<file path="src/rtl/dropout_pkg.sv">
// Shared definitions for the dropout backward gate: default sizes, FSM states
// and the saturating left-shift used to rescale kept gradients.
package dropout_pkg;

  localparam int DEF_NEURONS     = 8;
  localparam int DEF_DEPTH       = 8;
  localparam int DEF_GW          = 8;
  localparam int DEF_SCALE_SHIFT = 1;

  typedef enum logic {
    IDLE   = 1'b0,
    STREAM = 1'b1
  } state_t;

  // Shift is done in 64 bits so no bits are lost before clamping to a gw-bit range.
  function automatic longint sat_shl(input longint value, input int shift, input int gw);
    longint v;
    longint maxv;
    longint minv;
    v    = value <<< shift;
    maxv = (longint'(1) <<< (gw - 1)) - 1;
    minv = -(longint'(1) <<< (gw - 1));
    if (v > maxv) begin
      v = maxv;
    end else if (v < minv) begin
      v = minv;
    end
    return v;
  endfunction

endpackage

</file>
<file path="src/rtl/mask_lifo.sv">
// LIFO of dropout masks; a same-cycle push and pop returns the old top and
// writes the new mask into the slot the pop vacates.
module mask_lifo #(
  parameter int DEPTH = 8,
  parameter int WIDTH = 8,
  parameter int AW    = $clog2(DEPTH),
  parameter int CW    = $clog2(DEPTH) + 1
) (
  input  logic             clk,
  input  logic             rst_n,
  input  logic             i_clear,
  input  logic             i_push,
  input  logic             i_pop,
  input  logic [WIDTH-1:0] i_din,
  output logic [WIDTH-1:0] o_dout,
  output logic [CW-1:0]    o_count,
  output logic             o_full,
  output logic             o_empty,
  output logic             o_overflow
);

  logic [WIDTH-1:0] r_stack [DEPTH];
  logic [CW-1:0]    r_count;
  logic [AW-1:0]    w_top_idx;
  logic [AW-1:0]    w_push_idx;
  logic             w_do_pop;
  logic             w_full;
  logic             w_empty;

  assign w_full     = (r_count == CW'(DEPTH));
  assign w_empty    = (r_count == '0);
  assign w_top_idx  = AW'(r_count - CW'(1));
  assign w_push_idx = AW'(r_count);
  assign w_do_pop   = i_pop & ~w_empty;

  always_ff @(posedge clk or negedge rst_n) begin
    if (!rst_n) begin
      r_count <= '0;
      for (int i = 0; i < DEPTH; i++) r_stack[i] <= '0;
    end else if (i_clear) begin
      r_count <= '0;
      for (int i = 0; i < DEPTH; i++) r_stack[i] <= '0;
    end else if (w_do_pop && i_push) begin
      r_stack[w_top_idx] <= i_din;
    end else if (w_do_pop) begin
      r_count <= r_count - CW'(1);
    end else if (i_push && !w_full) begin
      r_stack[w_push_idx] <= i_din;
      r_count             <= r_count + CW'(1);
    end
  end

  assign o_dout     = r_stack[w_top_idx];
  assign o_count    = r_count;
  assign o_full     = w_full;
  assign o_empty    = w_empty;
  assign o_overflow = i_push & ~w_do_pop & w_full;

endmodule

</file>
<file path="src/rtl/dropout_backward_gate.sv">
// Backward dropout gate: pops forward masks in reverse order and zeroes or
// rescales (saturating shift) each neuron's gradient in a serial stream.
module dropout_backward_gate
  import dropout_pkg::*;
#(
  parameter int NEURONS     = DEF_NEURONS,
  parameter int DEPTH       = DEF_DEPTH,
  parameter int GW          = DEF_GW,
  parameter int SCALE_SHIFT = DEF_SCALE_SHIFT,
  parameter int IW          = $clog2(NEURONS),
  parameter int CW          = $clog2(DEPTH) + 1
) (
  input  logic                 clk,
  input  logic                 rst_n,
  input  logic                 i_ena,
  input  logic                 i_clear,
  input  logic                 i_fwd_mask_valid,
  input  logic [NEURONS-1:0]   i_fwd_mask,
  input  logic                 i_grad_valid,
  input  logic signed [GW-1:0] i_grad_in,
  output logic                 o_grad_ready,
  output logic signed [GW-1:0] o_grad_out,
  output logic                 o_out_valid,
  output logic [IW-1:0]        o_out_idx,
  output logic                 o_out_last,
  output logic [CW-1:0]        o_stack_count,
  output logic                 o_stack_full,
  output logic                 o_stack_empty,
  output logic                 o_err_overflow,
  output logic                 o_err_underflow
);

  state_t                r_state;
  state_t                w_next_state;
  logic [IW-1:0]         r_idx;
  logic [NEURONS-1:0]    r_mask;
  logic signed [GW-1:0]  r_grad_out;
  logic                  r_out_valid;
  logic [IW-1:0]         r_out_idx;
  logic                  r_out_last;
  logic                  r_err_overflow;
  logic                  r_err_underflow;

  logic                  w_ready;
  logic                  w_accept;
  logic                  w_pop;
  logic                  w_push;
  logic                  w_underflow;
  logic                  w_last_idx;
  logic [NEURONS-1:0]    w_lifo_dout;
  logic [CW-1:0]         w_lifo_count;
  logic                  w_lifo_full;
  logic                  w_lifo_empty;
  logic                  w_lifo_overflow;
  logic signed [GW-1:0]  w_scaled;

  assign w_push     = i_fwd_mask_valid & i_ena;
  assign w_last_idx = (r_idx == IW'(NEURONS - 1));
  assign w_scaled   = GW'(sat_shl(longint'(i_grad_in), SCALE_SHIFT, GW));

  mask_lifo #(
    .DEPTH (DEPTH),
    .WIDTH (NEURONS)
  ) u_mask_lifo (
    .clk        (clk),
    .rst_n      (rst_n),
    .i_clear    (i_clear),
    .i_push     (w_push),
    .i_pop      (w_pop),
    .i_din      (i_fwd_mask),
    .o_dout     (w_lifo_dout),
    .o_count    (w_lifo_count),
    .o_full     (w_lifo_full),
    .o_empty    (w_lifo_empty),
    .o_overflow (w_lifo_overflow)
  );

  always_ff @(posedge clk or negedge rst_n) begin
    if (!rst_n) begin
      r_state <= IDLE;
    end else if (i_clear) begin
      r_state <= IDLE;
    end else if (i_ena) begin
      r_state <= w_next_state;
    end
  end

  always_comb begin
    w_next_state = r_state;
    case (r_state)
      IDLE:    if (!w_lifo_empty) w_next_state = STREAM;
      STREAM:  if (w_accept && w_last_idx) w_next_state = IDLE;
      default: w_next_state = IDLE;
    endcase
  end

  always_comb begin
    w_ready     = 1'b0;
    w_pop       = 1'b0;
    w_underflow = 1'b0;
    case (r_state)
      IDLE: begin
        w_pop       = i_ena & ~i_clear & ~w_lifo_empty;
        w_underflow = i_ena & i_grad_valid & w_lifo_empty;
      end
      STREAM:  w_ready = i_ena;
      default: w_ready = 1'b0;
    endcase
    w_accept = w_ready & i_grad_valid;
  end

  // Pop loads the mask for the next pass; accepted words are gated and registered.
  always_ff @(posedge clk or negedge rst_n) begin
    if (!rst_n) begin
      r_idx           <= '0;
      r_mask          <= '0;
      r_grad_out      <= '0;
      r_out_valid     <= 1'b0;
      r_out_idx       <= '0;
      r_out_last      <= 1'b0;
      r_err_overflow  <= 1'b0;
      r_err_underflow <= 1'b0;
    end else if (i_clear) begin
      r_idx           <= '0;
      r_mask          <= '0;
      r_grad_out      <= '0;
      r_out_valid     <= 1'b0;
      r_out_idx       <= '0;
      r_out_last      <= 1'b0;
      r_err_overflow  <= 1'b0;
      r_err_underflow <= 1'b0;
    end else if (!i_ena) begin
      r_out_valid <= 1'b0;
    end else begin
      r_out_valid <= w_accept;
      if (w_pop) begin
        r_mask <= w_lifo_dout;
        r_idx  <= '0;
      end
      if (w_accept) begin
        r_grad_out <= r_mask[r_idx] ? w_scaled : '0;
        r_out_idx  <= r_idx;
        r_out_last <= w_last_idx;
        r_idx      <= w_last_idx ? '0 : r_idx + IW'(1);
      end
      if (w_lifo_overflow) r_err_overflow <= 1'b1;
      if (w_underflow) r_err_underflow <= 1'b1;
    end
  end

  assign o_grad_ready    = w_ready;
  assign o_grad_out      = r_grad_out;
  assign o_out_valid     = r_out_valid;
  assign o_out_idx       = r_out_idx;
  assign o_out_last      = r_out_last;
  assign o_stack_count   = w_lifo_count;
  assign o_stack_full    = w_lifo_full;
  assign o_stack_empty   = w_lifo_empty;
  assign o_err_overflow  = r_err_overflow;
  assign o_err_underflow = r_err_underflow;

endmodule

</file>
<file path="config.mk">
export PLATFORM = ihp-sg13g2
export DESIGN_NAME = dropout_backward_gate
export DESIGN_NICKNAME = d
export VERILOG_FILES = /design/src/rtl/dropout_pkg.sv /design/src/rtl/mask_lifo.sv /design/src/rtl/dropout_backward_gate.sv
export SDC_FILE = /design/constraint.sdc
export NUM_CORES = 1
export LEC_CHECK = 0
export BUFFER_PORTS_ARGS = -buffer_cell sg13g2_buf_2
export CAP_MARGIN = 20
export CORE_UTILIZATION = 55
export DETAILED_ROUTE_END_ITERATION = 16
export GPL_TIMING_DRIVEN = 0
export PLACE_DENSITY = 0.76
export SLEW_MARGIN = 20
export SYNTH_ARGS = -nofsm -noshare
export SYNTH_HDL_FRONTEND = slang
export SYNTH_HIERARCHICAL = 1
export SYNTH_SLANG_ARGS = --single-unit
</file>
<file path="constraint.sdc">
create_clock -name clk -period 5.4 [get_ports clk]
set_input_delay 0.54 -clock clk [delete_from_list [all_inputs] [get_ports clk]]
set_output_delay 0.54 -clock clk [all_outputs]
set_load 0.03 [all_outputs]
</file>
Word level (Yosys, flattened, before mapping)
Cells that the tools add are included.
{ "totals": {"ff_bits": 95, "latch_bits": 0, "mem_bits_rw": 0, "mem_bits_ro": 0, "in_bits": 22, "out_inout_bits": 22, "elab_cells": 124, "n_memories": 0} }
{ "op_classes": {"add_sub_neg": 3, "n_mul": 0, "div": 0, "n_lt_le_gt_ge": 7, "eq_ne": 4, "n_shift": 0, "mux": 55, "n_bitwise": 15, "n_reduce_logical": 22} }
{ "op_table": {"columns": ["operator", "n"], "rows": [
  ["64-bit two-way mux", 4],
  ["64-bit bitwise mux", 2],
  ["8-bit two-way mux", 13],
  ["8-bit demux with 3-bit select", 2],
  ["8-bit binary-select mux with 3-bit select", 1],
  ["3-bit two-way mux", 8],
  ["1-bit two-way mux", 19],
  ["4-bit two-way mux", 4],
  ["2-bit AND reduction", 7],
  ["2-bit nonzero test", 5],
  ["1-bit bitwise AND", 9],
  ["9-bit by 8-bit > comparator with 1-bit output (second input constant)", 1],
  ["9-bit by 8-bit less-than comparator with 1-bit output (second input constant)", 1],
  ["3-bit nonzero test", 3],
  ["4-bit >= comparator (second input constant)", 2],
  ["4-bit by 1-bit less-than comparator with 1-bit output (second input constant)", 2],
  ["3-bit NOT with 4-bit output", 2],
  ["1-bit logical AND", 5],
  ["4-bit by 1-bit adder with 4-bit output (second input constant)", 1],
  ["4-bit equality test (second input constant)", 1],
  ["4-bit zero test", 1],
  ["3-bit by 4-bit less-than comparator with 1-bit output (second input constant)", 1],
  ["1-bit NOT", 4],
  ["4-bit by 1-bit subtractor with 4-bit output (second input constant)", 1],
  ["7 further kinds", 7]
]} }

Depth between registers and ports, before layout
Gate-level depths: netlist (run 1).
{ "depth": {"ltp_word": 11, "ltp_mapped": 13, "ltp_nobuf": 8} }

Cells and area by module
The synthesis (run 1) kept the hierarchy.
{ "by_module_without_submodules": {"columns": ["mod", "n_inst", "cells_per_inst", "area_per_inst_um2", "seq_area_each_um2"], "rows": [
  ["mask_lifo", 1, 373, 7228.5, 3331.2],
  ["dropout_backward_gate", 1, 157, 2465.7, 1322.7]
]} }

Least setup slack after synthesis (run 1)
OpenSTA, ideal clock, no wires.
{ "synth_path": {"path_kind": "register -> register", "from": "reg u_mask_lifo.r_count[1] (netlist: u_mask_lifo/o_count[1])", "to": "reg u_mask_lifo/r_stack[48] (netlist name)", "setup_ns": 0.122, "t_arrival_ns": 2.229, "required_ns": 5.278, "path_slack_ns": 3.049, "path_stages_with_launch": 14, "n_path_buf": 5, "synth_period_minus_slack_ns": 2.351, "path_cell_list": "dfrbpq_1 > buf_4 > buf_4 > buf_1 > nor4_1 > inv_1 > nand2_1 > nor2_1 > buf_4 > nor2_1 > a22oi_1 > nor3_1 > buf_4 > mux2_1"} }
{ "synth_between": {"word_cells_on_any_way": 31, "classes_between": "add/sub: 1; order compare: 4; eq/ne: 2; mux: 11; bitwise: 5; reduce/logical: 8"} }
{ "synth_rtl": {"columns": ["element", "line", "text"], "rows": [
  ["from (decl)", "mask_lifo.sv:23", "logic [CW-1:0] r_count;"],
  ["from (signal assigned)", "mask_lifo.sv:46", "r_count <= r_count - CW'(1);"],
  ["from (signal assigned)", "mask_lifo.sv:49", "r_count <= r_count + CW'(1);"],
  ["4-bit zero test (*)", "mask_lifo.sv:31", "assign w_empty = (r_count == '0);"],
  ["net o_stack_empty", "dropout_backward_gate.sv:28", "output logic o_stack_empty,"],
  ["1-bit NOT (*)", "dropout_backward_gate.sv:103", "w_pop = i_ena & ~i_clear & ~w_lifo_empty;"],
  ["1-bit bitwise AND (*)", "dropout_backward_gate.sv:103", null],
  ["1-bit two-way mux (*)", "dropout_backward_gate.sv:101", "case (r_state)"],
  ["net w_pop", "dropout_backward_gate.sv:46", "logic w_pop;"],
  ["1-bit bitwise AND (*)", "mask_lifo.sv:34", "assign w_do_pop = i_pop & ~w_empty;"],
  ["1-bit logical AND", "mask_lifo.sv:43", "end else if (w_do_pop && i_push) begin"],
  ["3-bit inequality test (no source line), or another cell as far along", null, null],
  ["2-bit AND reduction (no source line) or 64-bit two-way mux (tied branches)", null, null],
  ["to (signal, indexed assignment)", "mask_lifo.sv:44", "r_stack[w_top_idx] <= i_din;"],
  ["to (signal, indexed assignment)", "mask_lifo.sv:48", "r_stack[w_push_idx] <= i_din;"],
  ["to (decl)", "mask_lifo.sv:22", "logic [WIDTH-1:0] r_stack [DEPTH];"]
]} }
Mark *: on every way through the listed nets, which the timed path passes. The rest lies on a longest branch. The select of a mux whose other input is x is not followed.
A chain may end at the register's enable or synchronous reset.

Final worst setup path (run 1)
{ "layout_path": {"from": "reg u_mask_lifo.r_count[1] (netlist: u_mask_lifo/o_count[1])", "to": "reg u_mask_lifo/r_stack[46] (netlist name)"} }
{ "layout_between": {"word_cells_on_any_way": 31, "classes_between": "add/sub: 1; order compare: 4; eq/ne: 2; mux: 11; bitwise: 5; reduce/logical: 8"} }
{ "layout_rtl": {"columns": ["element", "line"], "rows": [
  ["4-bit zero test (*)", "mask_lifo.sv:31"],
  ["1-bit NOT (*)", "dropout_backward_gate.sv:103"],
  ["1-bit bitwise AND (*)", "dropout_backward_gate.sv:103"],
  ["1-bit two-way mux (*)", "dropout_backward_gate.sv:101"],
  ["net w_pop", "dropout_backward_gate.sv:46"],
  ["1-bit bitwise AND (*)", "mask_lifo.sv:34"],
  ["1-bit logical AND", "mask_lifo.sv:43"],
  ["3-bit inequality test (no source line), or another cell as far along", null],
  ["2-bit AND reduction (no source line) or 64-bit two-way mux (tied branches)", null]
]} }
Marks and branches as above.

==> impl_metrics.yaml, run 1 <==
logic_synthesis:
  ys_types: 35
  synth_most_common_cell: "dfrbpq_1"
  yosysTopAreaCellShare_pct: 48.0
  yosysTopAreaCell: "dfrbpq_1"
  netlist_top_cells_area: "dfrbpq_1 (48%), mux2_1 (12%), mux4_1 (6.3%)"
  synthMuxAreaShare_pct: 18.6
  yosys.area_share.xor_xnor_pct: 0.449
  synth_comb_area_leader: "simple AND/OR/NAND/NOR gates"
  synth_ff_type: "dfrbpq_1"
  synth-warning-count: 4
  synth-seq-cells: 95
  synthTopCellsByCount: "dfrbpq_1 (95), mux2_1 (66), nand2_1 (60)"
  synth_cells: 530
  ys_seq_area_share_pct: 48.0
  postSynthAreaPerCell_um2: 18.3
  synth-compound-area-share_pct: 6.53
  synth-simple-area-share_pct: 20.3
  netlist_area_um2: 9690
  synth_fp_nets: 552
clocking:
  root_buffer: "buf_4"
  cts_made_buffers: 17
  h-tree-depth: 4
  cts_resized: 0
  postCtsSetupBuffers: 0
  cts_tree: "done"
  clk_path_buf_depth: 2
  cts_hold_buffers: 0
  path_clk_slew_ps: 40
  clkSinkCount: 95
  clk_latency_ps: 340
critical_path:
  slowest_delay_ps: 360
  crit_path_end_kind: "flip-flop"
  cp_common_cell: "buf_1"
  crit_arrival_ps: 3340
  ff2ff_setup_slack_ps: 2280
  start_kind: "flip-flop"
  crit_chain: "buf_4 -> buf_4 -> buf_1 -> buf_1 -> buf_1 -> nor4_1 -> inv_1 -> nand2_1 -> buf_1 -> nor2_1 -> and2_2 -> xnor2_1 -> buf_8 -> buf_1 -> nor2_2 -> mux2_1"
  cpMaxStageDelayCell: "xnor2_1"
  crit_fanout: 8
  critPathKind: "reg2reg"
  crit_required_ps: 5620
floorplan:
  rows: 34
  ios: 44
  die_w_um: 168
  die_h_um: 168
  nWellTaps: 0
  die_area_um2: 28100
  start_util_pct: 56.9
  core-area_um2: 17000
timing:
  post-route-period-util_pct: 57.8
  max_slew_margin_pct: 81.6
  worstMarginPinSlew_ps: 462
  fin_hold_ws_ps: 288
  rsz0062_at_grt: "false"
  tns_ps: 0
  setup_viol: 0
  max_freq_mhz: 321
  finalHoldViolCount: 0
  skew_ps: 12.1
  post-route-min-period_ps: 3120
  drv_fanout: 1
  drv_slew: 0
place:
  gp_congestion: 0.469
  place_hpwl_um: 14600
  placedCellCount: 616
  io_buffers: 43
power_and_ir_drop:
  p_seq_share_pct: 64.9
  power_density_nw_per_um2: 138
  peakVddDrop_mv: 2.16
  switching_power_mw: 0.243
  p_int_mw: 1.24
  p_clk_share_pct: 26.7
  leakage_nw: 452
  switching_share_pct: 16.4
  power.share.combinational_pct: 8.4
global_route:
  gr-usage-all-layers_pct: 9.30
  grt_pass1_vias: 4357
  grt_pass1_wl_um: 29800
  antenna_found_initial: 0
  grt_max_degree: 17
  overflow: 0
detailed_routing:
  ant_nets: 0
  wl_metal3_um: 8280
  drt-initial-drc-count: 341
  wl_metal2_um: 9570
  dr_total_vias: 4165
  wl_per_cell_um: 29.7
  top_layer: "Metal4"
  firstDrtPassIters: 4
  wirelength_um: 18800
  viasPerCell: 6.57
  metal4_wirelength_um: 960
  drc_errors: 0
flow_run:
  cap_violations: 0
outcome:
  status: "complete, but fails checks"
  violations: "fanout limit"
layout:
  fill_cells: 843
  layout-drive-gt1-share_pct: 15.9
  n_antenna_cell: 0
  synthToLayoutAreaGrowth_pct: 11.3
  fin_cells: 634
  nets: 657
hold_path:
  hp-class: "reg2reg"
[cell type report]
type	instances	area [um2]	share of cell area, %
timing repair buffer	86	702	6.51
multi-input combinational	374	4450	41.3
clock inverter	1	5.44	0.0504
clock buffer	17	392	3.63
inverter	19	111	1.03
sequential	95	4650	43.1
buffer	42	477	4.42
[flip-flops by register name, indices dropped and copies added, names as in the netlist]
signal / count
o_err_overflow: 1
o_err_underflow: 1
o_grad_out: 8
o_out_idx: 3
o_out_last: 1
o_out_valid: 1
r_idx: 3
r_mask: 8
r_state: 1
u_mask_lifo/o_count: 4
u_mask_lifo/r_stack: 64
[logic make-up (layout without fill, tap and decap cells)]
group / after synthesis / in the layout
muxes: 82 / 82
and+or+nand+nor: 226 / 226
AOI/OAI and AO/OA: 63 / 63
xor gates and xnor gates: 3 / 3
DFF: 95 / 95
buffers and inverters: 61 / 165
[final timing paths]
check / start / endpoint / cells past startpoint
max: u_mask_lifo/o_count[1] / u_mask_lifo/r_stack[46] / 16
min: o_grad_out[5] / o_grad_out[5] / 2
max reg2reg: u_mask_lifo/o_count[1] / u_mask_lifo/r_stack[46] / 16
min reg2reg: o_grad_out[5] / o_grad_out[5] / 2
max in group asynchronous: rst_n / o_out_last / 4
min in group asynchronous: rst_n / u_mask_lifo/r_stack[7] / 2
[per-stage QoR]
step	setup slack, ps	utilization [%]	power, mW	instance area [um2]
after detailed placement	2320	61.1	1.10	10400
after global placement	2940	59.2	1.09	10100
after global routing	2080	63.4	1.53	10800
after CTS	2310	63.4	1.49	10800
after floorplan	3050	-	1.05	9690
final	2280	63.4	1.49	10800
[critical path, delay by kind of cell, from the launching register on]
| family | cells | cell delay [ps] |
|---|---|---|
| flip-flops | 1 | 190 |
| buffers and inverters | 9 | 1570 |
| AND/OR/NAND/NOR | 5 | 740 |
| XOR/XNOR | 1 | 360 |
| multiplexers | 1 | 130 |
[power groups by stage]
stage,clock network [mW],logic (mW),registers [mW]
5_1_grt,0.427,0.135,0.964
3_3_place_gp,0,0.113,0.976
4_1_cts,0.401,0.124,0.964
3_5_place_dp,0,0.124,0.975
6_report,0.396,0.125,0.964
2_1_floorplan,0,0.0769,0.976
[per-layer routing]
metal	up-vias	GRT usage (%)
Metal1	2096	-
Metal2	1936	23.7
Metal3	133	14.2
Metal4	0	0.388
Metal5	-	0
[placed cells by master, fill, tap and decap left out, types with 2 or more instances in the layout]
master	synthesis	routed
and2_1	16	16
nor3_1	4	4
buf_4	10	11
a221oi_1	3	3
nor2_1	40	40
buf_1	17	60
a21oi_1	29	29
or3_1	3	3
nor2_2	11	11
o21ai_1	17	17
mux4_1	16	16
nand2_1	60	60
nand3b_1	7	7
nand4_1	5	5
buf_2	10	53
nand2b_1	13	13
a21o_1	11	11
a22oi_1	3	3
dfrbpq_1	95	95
nor4_1	4	4
nand3_1	5	5
mux2_1	66	66
nor2b_1	52	52
buf_8	5	21
inv_1	17	18
xnor2_1	2	2
No activity file was read; power rests on OpenSTA's default activity.
==> run 2: changes to the inputs <==
--- a/config.mk
+++ b/config.mk
@@ -7,10 +7,10 @@
 export LEC_CHECK = 0
 export BUFFER_PORTS_ARGS = -buffer_cell sg13g2_buf_2
 export CAP_MARGIN = 20
-export CORE_UTILIZATION = 55
+export CORE_UTILIZATION = 54
 export DETAILED_ROUTE_END_ITERATION = 16
 export GPL_TIMING_DRIVEN = 0
-export PLACE_DENSITY = 0.76
+export PLACE_DENSITY = 0.78
 export SLEW_MARGIN = 20
 export SYNTH_ARGS = -nofsm -noshare
 export SYNTH_HDL_FRONTEND = slang
==> constraint.sdc (replaced) <==
create_clock -name clk -period 2.7 [get_ports clk]
set_input_delay 0.27 -clock clk [delete_from_list [all_inputs] [get_ports clk]]
set_output_delay 0.27 -clock clk [all_outputs]
set_load 0.03 [all_outputs]
==> impl_metrics.yaml, run 2 (same netlist as run 1, synthesis figures left out) <==
floorplan:
  start_util_pct: 54.9
  die_area_um2: 28600
  ios: 44
  die_h_um: 169
  nWellTaps: 0
  rows: 35
  core-area_um2: 17700
  die_w_um: 169
timing:
  post-route-min-period_ps: 2470
  worstMarginPinSlew_ps: 440
  setup_viol: 0
  finalHoldViolCount: 0
  rsz0062_at_grt: "false"
  drv_fanout: 1
  max_slew_margin_pct: 82.5
  tns_ps: 0
  post-route-period-util_pct: 91.5
  max_freq_mhz: 405
  skew_ps: 17.3
  drv_slew: 0
global_route:
  grt_pass1_vias: 4378
  overflow: 0
  antenna_found_initial: 0
  grt_max_degree: 17
  grt_pass1_wl_um: 30600
  gr-usage-all-layers_pct: 9.44
layout:
  regMostFlops: "u_mask_lifo/r_stack"
  multi_input_area_um2: 4470
  layout-drive-gt1-share_pct: 17.3
  nets: 658
  synthToLayoutAreaGrowth_pct: 11.8
  final_area_um2: 10800
  layout_common_cells: "dfrbpq_1 (95), mux2_1 (66), nand2_1 (60)"
  seq_area_um2: 4650
  n_antenna_cell: 0
  fill_cells: 906
  final_core_util_pct: 61.4
  final_common_cell: "dfrbpq_1"
  largest_reg_flops: 64
detailed_routing:
  ant_nets: 0
  dr_total_vias: 4298
  drt-initial-drc-count: 287
  viasPerCell: 6.77
  firstDrtPassIters: 4
  wl_per_cell_um: 30.4
  wirelength_um: 19300
  drc_errors: 0
critical_path:
  crit_required_ps: 2920
  critPathKind: "reg2reg"
  crit_arrival_ps: 2690
  start_kind: "flip-flop"
  crit_path_end: "u_mask_lifo/r_stack[56]"
  r2r-end: "u_mask_lifo/r_stack[56]"
  r2r_start: "u_mask_lifo/o_count[1]"
  crit_path_end_kind: "flip-flop"
  crit_fanout: 8
  ff2ff_setup_slack_ps: 230
  worstRegToRegCells: 17
  startpoint: "u_mask_lifo/o_count[1]"
clocking:
  clkSinkCount: 95
  h-tree-depth: 4
  cts_made_buffers: 17
  cts_hold_buffers: 0
  path_clk_slew_ps: 40
  root_buffer: "buf_4"
  clk_path_buf_depth: 2
  cts_tree: "done"
  clk_latency_ps: 340
hold_path:
  hp-class: "in2reg"
power_and_ir_drop:
  peakVddDrop_mv: 3.00
  switching_power_mw: 0.495
  switching_share_pct: 16.6
  power_density_nw_per_um2: 275
  power.share.combinational_pct: 8.6
  p_seq_share_pct: 64.7
  power_mw: 2.98
  p_clk_share_pct: 26.8
  p_int_mw: 2.49
  leakage_nw: 484
outcome:
  status: "complete, but fails checks"
  violations: "fanout limit"
place:
  dpl-instance-area_um2: 10400
  io_buffers: 43
  place_hpwl_um: 15000
  gp_congestion: 0.466
flow_run:
  cap_violations: 0
-- run 2: cell count changes in the layout (fill, tap and decap cells not counted) --
cell and change:
nor4_1 -1, buf_1 -6, nor4_2 +1, nor2_1 -1
buf_2 +5, nor2_2 +1, buf_4 +2
-- run 2: worst max-delay path, stage by stage (launching register included) --
cell	delay (ps)
dfrbpq_1	190
buf_4	100
buf_4	120
buf_2	150
buf_2	140
buf_4	150
nor4_2	80
inv_1	80
nand2_1	100
buf_2	140
nor2_2	120
buf_4	130
buf_1	150
nand2b_1	140
nand4_1	160
buf_4	160
mux2_1	150
and2_1	90
-- run 2: cell type report --
type / instances / area share, %
Sequential cell: 95 / 42.9
Inverter: 19 / 1.02
Multi-Input combinational cell: 374 / 41.2
Clock inverter: 1 / 0.0502
Buffer: 42 / 4.49
Timing Repair Buffer: 87 / 6.68
Clock buffer: 17 / 3.62
-- run 2: how the worst min path moves through the flow --
stage | from | end | slack, ps | depth (start not counted)
final | i_clear | o_out_valid | 100 | 2
after global routing | i_clear | o_out_valid | 70 | 2
after CTS | i_clear | o_out_valid | 90 | 2
after detailed placement | o_grad_out[0] | o_grad_out[0] | 280 | 2
after global placement | o_err_overflow | o_err_overflow | 270 | 2
after floorplan | r_mask[0] | r_mask[0] | 280 | 2
-- run 2: layer usage --
metal   wire length (um)  global-route usage, %  vias to the layer above
Metal5                 6                      0                        -
Metal4              1150                  0.801                        4
Metal3              7990                   13.8                      145
Metal2             10200                   24.6                     2055
Metal1                 -                      -                     2094
-- run 2: stage by stage --
stage | setup WS [ps] | cells | hold slack [ps]
after floorplan | 349 | 530 | 277
after global placement | 229 | 573 | 273
after detailed placement | -390 | 616 | 279
after CTS | 70.0 | 635 | 86.2
after global routing | 1.21 | 635 | 73.7
final | 230 | 635 | 99.1
-- run 2: what timing repair did --
action,in CTS,in global routing
pin swaps,1,1
setup buffers,1,0
resized for setup,5,6
setup endpoints to repair,65,54
hold endpoints to repair,0,0
-- run 2: power groups by stage --
stage          sequential (mW)  clock, mW  combinational [mW]
2_1_floorplan             1.95          0               0.154
3_3_place_gp              1.95          0               0.226
3_5_place_dp              1.95          0               0.248
4_1_cts                   1.93      0.806               0.252
5_1_grt                   1.93      0.860               0.273
6_report                  1.93      0.798               0.255
==> run 3: changes to the inputs <==
--- a/config.mk
+++ b/config.mk
@@ -5,9 +5,10 @@
 export SDC_FILE = /design/constraint.sdc
 export NUM_CORES = 1
 export LEC_CHECK = 0
+export ABC_AREA = 1
 export BUFFER_PORTS_ARGS = -buffer_cell sg13g2_buf_2
 export CAP_MARGIN = 20
-export CORE_UTILIZATION = 54
+export CORE_UTILIZATION = 55
 export DETAILED_ROUTE_END_ITERATION = 16
 export GPL_TIMING_DRIVEN = 0
 export PLACE_DENSITY = 0.78
==> impl_metrics.yaml, run 3 <==
logic_synthesis:
  synthTopCellsByCount: "nand2_1 (402), nor2_1 (96), dfrbpq_1 (95)"
  synth-seq-cells: 95
  synth_most_common_cell: "nand2_1"
  yosysTopAreaCell: "dfrbpq_1"
  postSynthAreaPerCell_um2: 12.3
  netlist_top_cells_area: "dfrbpq_1 (42%), nand2_1 (26%), nand3_1 (7.0%)"
  synth_fp_nets: 937
  yosysTopAreaCellShare_pct: 41.5
  synth_ff_type: "dfrbpq_1"
  synth-warning-count: 4
  ys_seq_area_share_pct: 41.5
  ys_types: 25
  netlist_area_um2: 11200
  synth_cells: 915
global_route:
  grt_max_degree: 17
  antenna_found_initial: 0
  overflow: 0
  grt_pass1_vias: 6359
  grt_pass1_wl_um: 41600
  gr-usage-all-layers_pct: 11.7
detailed_routing:
  wl_per_cell_um: 25.5
  drc_errors: 0
  metal4_wirelength_um: 2230
  drt-initial-drc-count: 649
  viasPerCell: 6.22
  ant_nets: 0
  wl_metal3_um: 12000
  wl_metal2_um: 12300
  wirelength_um: 26600
  firstDrtPassIters: 5
  dr_total_vias: 6474
timing:
  post-route-period-util_pct: 92.2
  post-route-min-period_ps: 2490
  max_slew_margin_pct: 88.5
  drv_fanout: 1
  finalHoldViolCount: 0
  drv_slew: 0
  fin_hold_ws_ps: 171
  tns_ps: 0
  max_freq_mhz: 402
  rsz0062_at_grt: "false"
  setup_ws_ps: 211
  setup_viol: 0
  skew_ps: 6.85
  worstMarginPinSlew_ps: 288
clocking:
  clk_path_buf_depth: 2
  cts_hold_buffers: 0
  cts_made_buffers: 17
  clkSinkCount: 95
  h-tree-depth: 4
  path_clk_slew_ps: 30
  clk_latency_ps: 300
  cts_tree: "done"
  root_buffer: "buf_8"
floorplan:
  rows: 37
  ios: 44
  core-area_um2: 19900
  start_util_pct: 56.4
  nWellTaps: 0
  die_area_um2: 31600
  die_h_um: 178
  die_w_um: 178
place:
  placedCellCount: 1022
  pre_cts_slack_ps: 116
  dpl-instance-area_um2: 12100
  gp_congestion: 0.501
  io_buffers: 43
  place_hpwl_um: 20300
power_and_ir_drop:
  power_density_nw_per_um2: 334
  peakVddDrop_mv: 22.7
  leakage_nw: 491
  power_mw: 4.29
layout:
  regMostFlops: "u_mask_lifo/r_stack"
  fin_cells: 1041
  nets: 1064
  n_antenna_cell: 0
  final_core_util_pct: 64.6
  layout_common_cells: "nand2_1 (402), nor2_1 (96), dfrbpq_1 (95)"
  final_common_cell: "nand2_1"
  largest_reg_flops: 64
  synthToLayoutAreaGrowth_pct: 14.5
  layout-drive-gt1-share_pct: 11.4
  final_area_um2: 12800
critical_path:
  ff2ff_setup_slack_ps: 210
  crit_path_end_kind: "flip-flop"
  crit_required_ps: 2880
  startpoint: "u_mask_lifo/o_count[0]"
  start_kind: "flip-flop"
  critPathKind: "reg2reg"
  crit_arrival_ps: 2670
  r2r_start: "u_mask_lifo/o_count[0]"
  worstRegToRegCells: 20
  r2r-end: "u_mask_lifo/r_stack[51]"
  crit_path_end: "u_mask_lifo/r_stack[51]"
  crit_fanout: 8
flow_run:
  cap_violations: 0
hold_path:
  hp-class: "in2reg"
outcome:
  status: "complete, but fails checks"
  violations: "fanout limit"
run 3: critical path: stages (launching register included):
cell and delay [ps]:
dfrbpq_1 180, buf_4 100, nor2_2 130, nand3_1 160
inv_2 80, inv_1 50, and3_1 120, and2_1 90
buf_2 80, buf_1 140, nand3_1 110, buf_8 90
buf_2 150, buf_8 110, buf_1 170, buf_2 140
buf_1 160, nand3_1 120, nand2_1 70, nand2_1 60
nand2_1 40
run 3: timing repair:
item                                   4_1_cts  5_1_grt
setup endpoints to repair                    0       50
gates resized for setup                      0        3
setup buffers                                0        1
endpoints found under the hold margin        0        0
run 3: final cells by class:
cell class                 instances  area [um2]
buffer                            42         423
clock buffer                      17         749
clock inverter                     1        5.44
fill                            1105        7030
inverter                          54         308
multi-input combinational        724        5830
sequential                        95        4650
timing repair buffer             108         865
run 3: power breakdown:
group	internal, mW	switching [mW]
combinational	0.260	0.605
sequential	2.06	0.0383
clock	0.888	0.436
total	3.21	1.08
run 3: worst min path at each step:
stage / startpoint / to / cells past startpoint
3_5_place_dp: u_mask_lifo/r_stack[9] / u_mask_lifo/r_stack[9] / 2
2_1_floorplan: u_mask_lifo/r_stack[1] / u_mask_lifo/r_stack[1] / 2
4_1_cts: i_grad_valid / o_err_underflow / 3
5_1_grt: i_grad_valid / o_err_underflow / 3
3_3_place_gp: o_err_overflow / o_err_overflow / 2
6_report: i_grad_valid / o_err_underflow / 3
run 3: kinds of logic (layout without fill, tap and decap cells):
group / count (synthesis) / after routing / share of synthesized area (%)
flip-flops: 95 / 95 / 41.5
AO/OA/AOI/OAI: 67 / 67 / 6.07
buffers and inverters: 96 / 222 / 6.50
XOR/XNOR: 3 / 3 / 0.388
AND/OR/NAND/NOR: 653 / 653 / 45.4
multiplexers: 1 / 1 / 0.178
run 3: per-layer routing:
metal	vias to the layer above	share of wire, %	global-route usage, %
Metal1	3233	-	-
Metal2	2913	46	28.5
Metal3	322	45	18.5
Metal4	6	8.4	0.873
Metal5	-	0.14	0
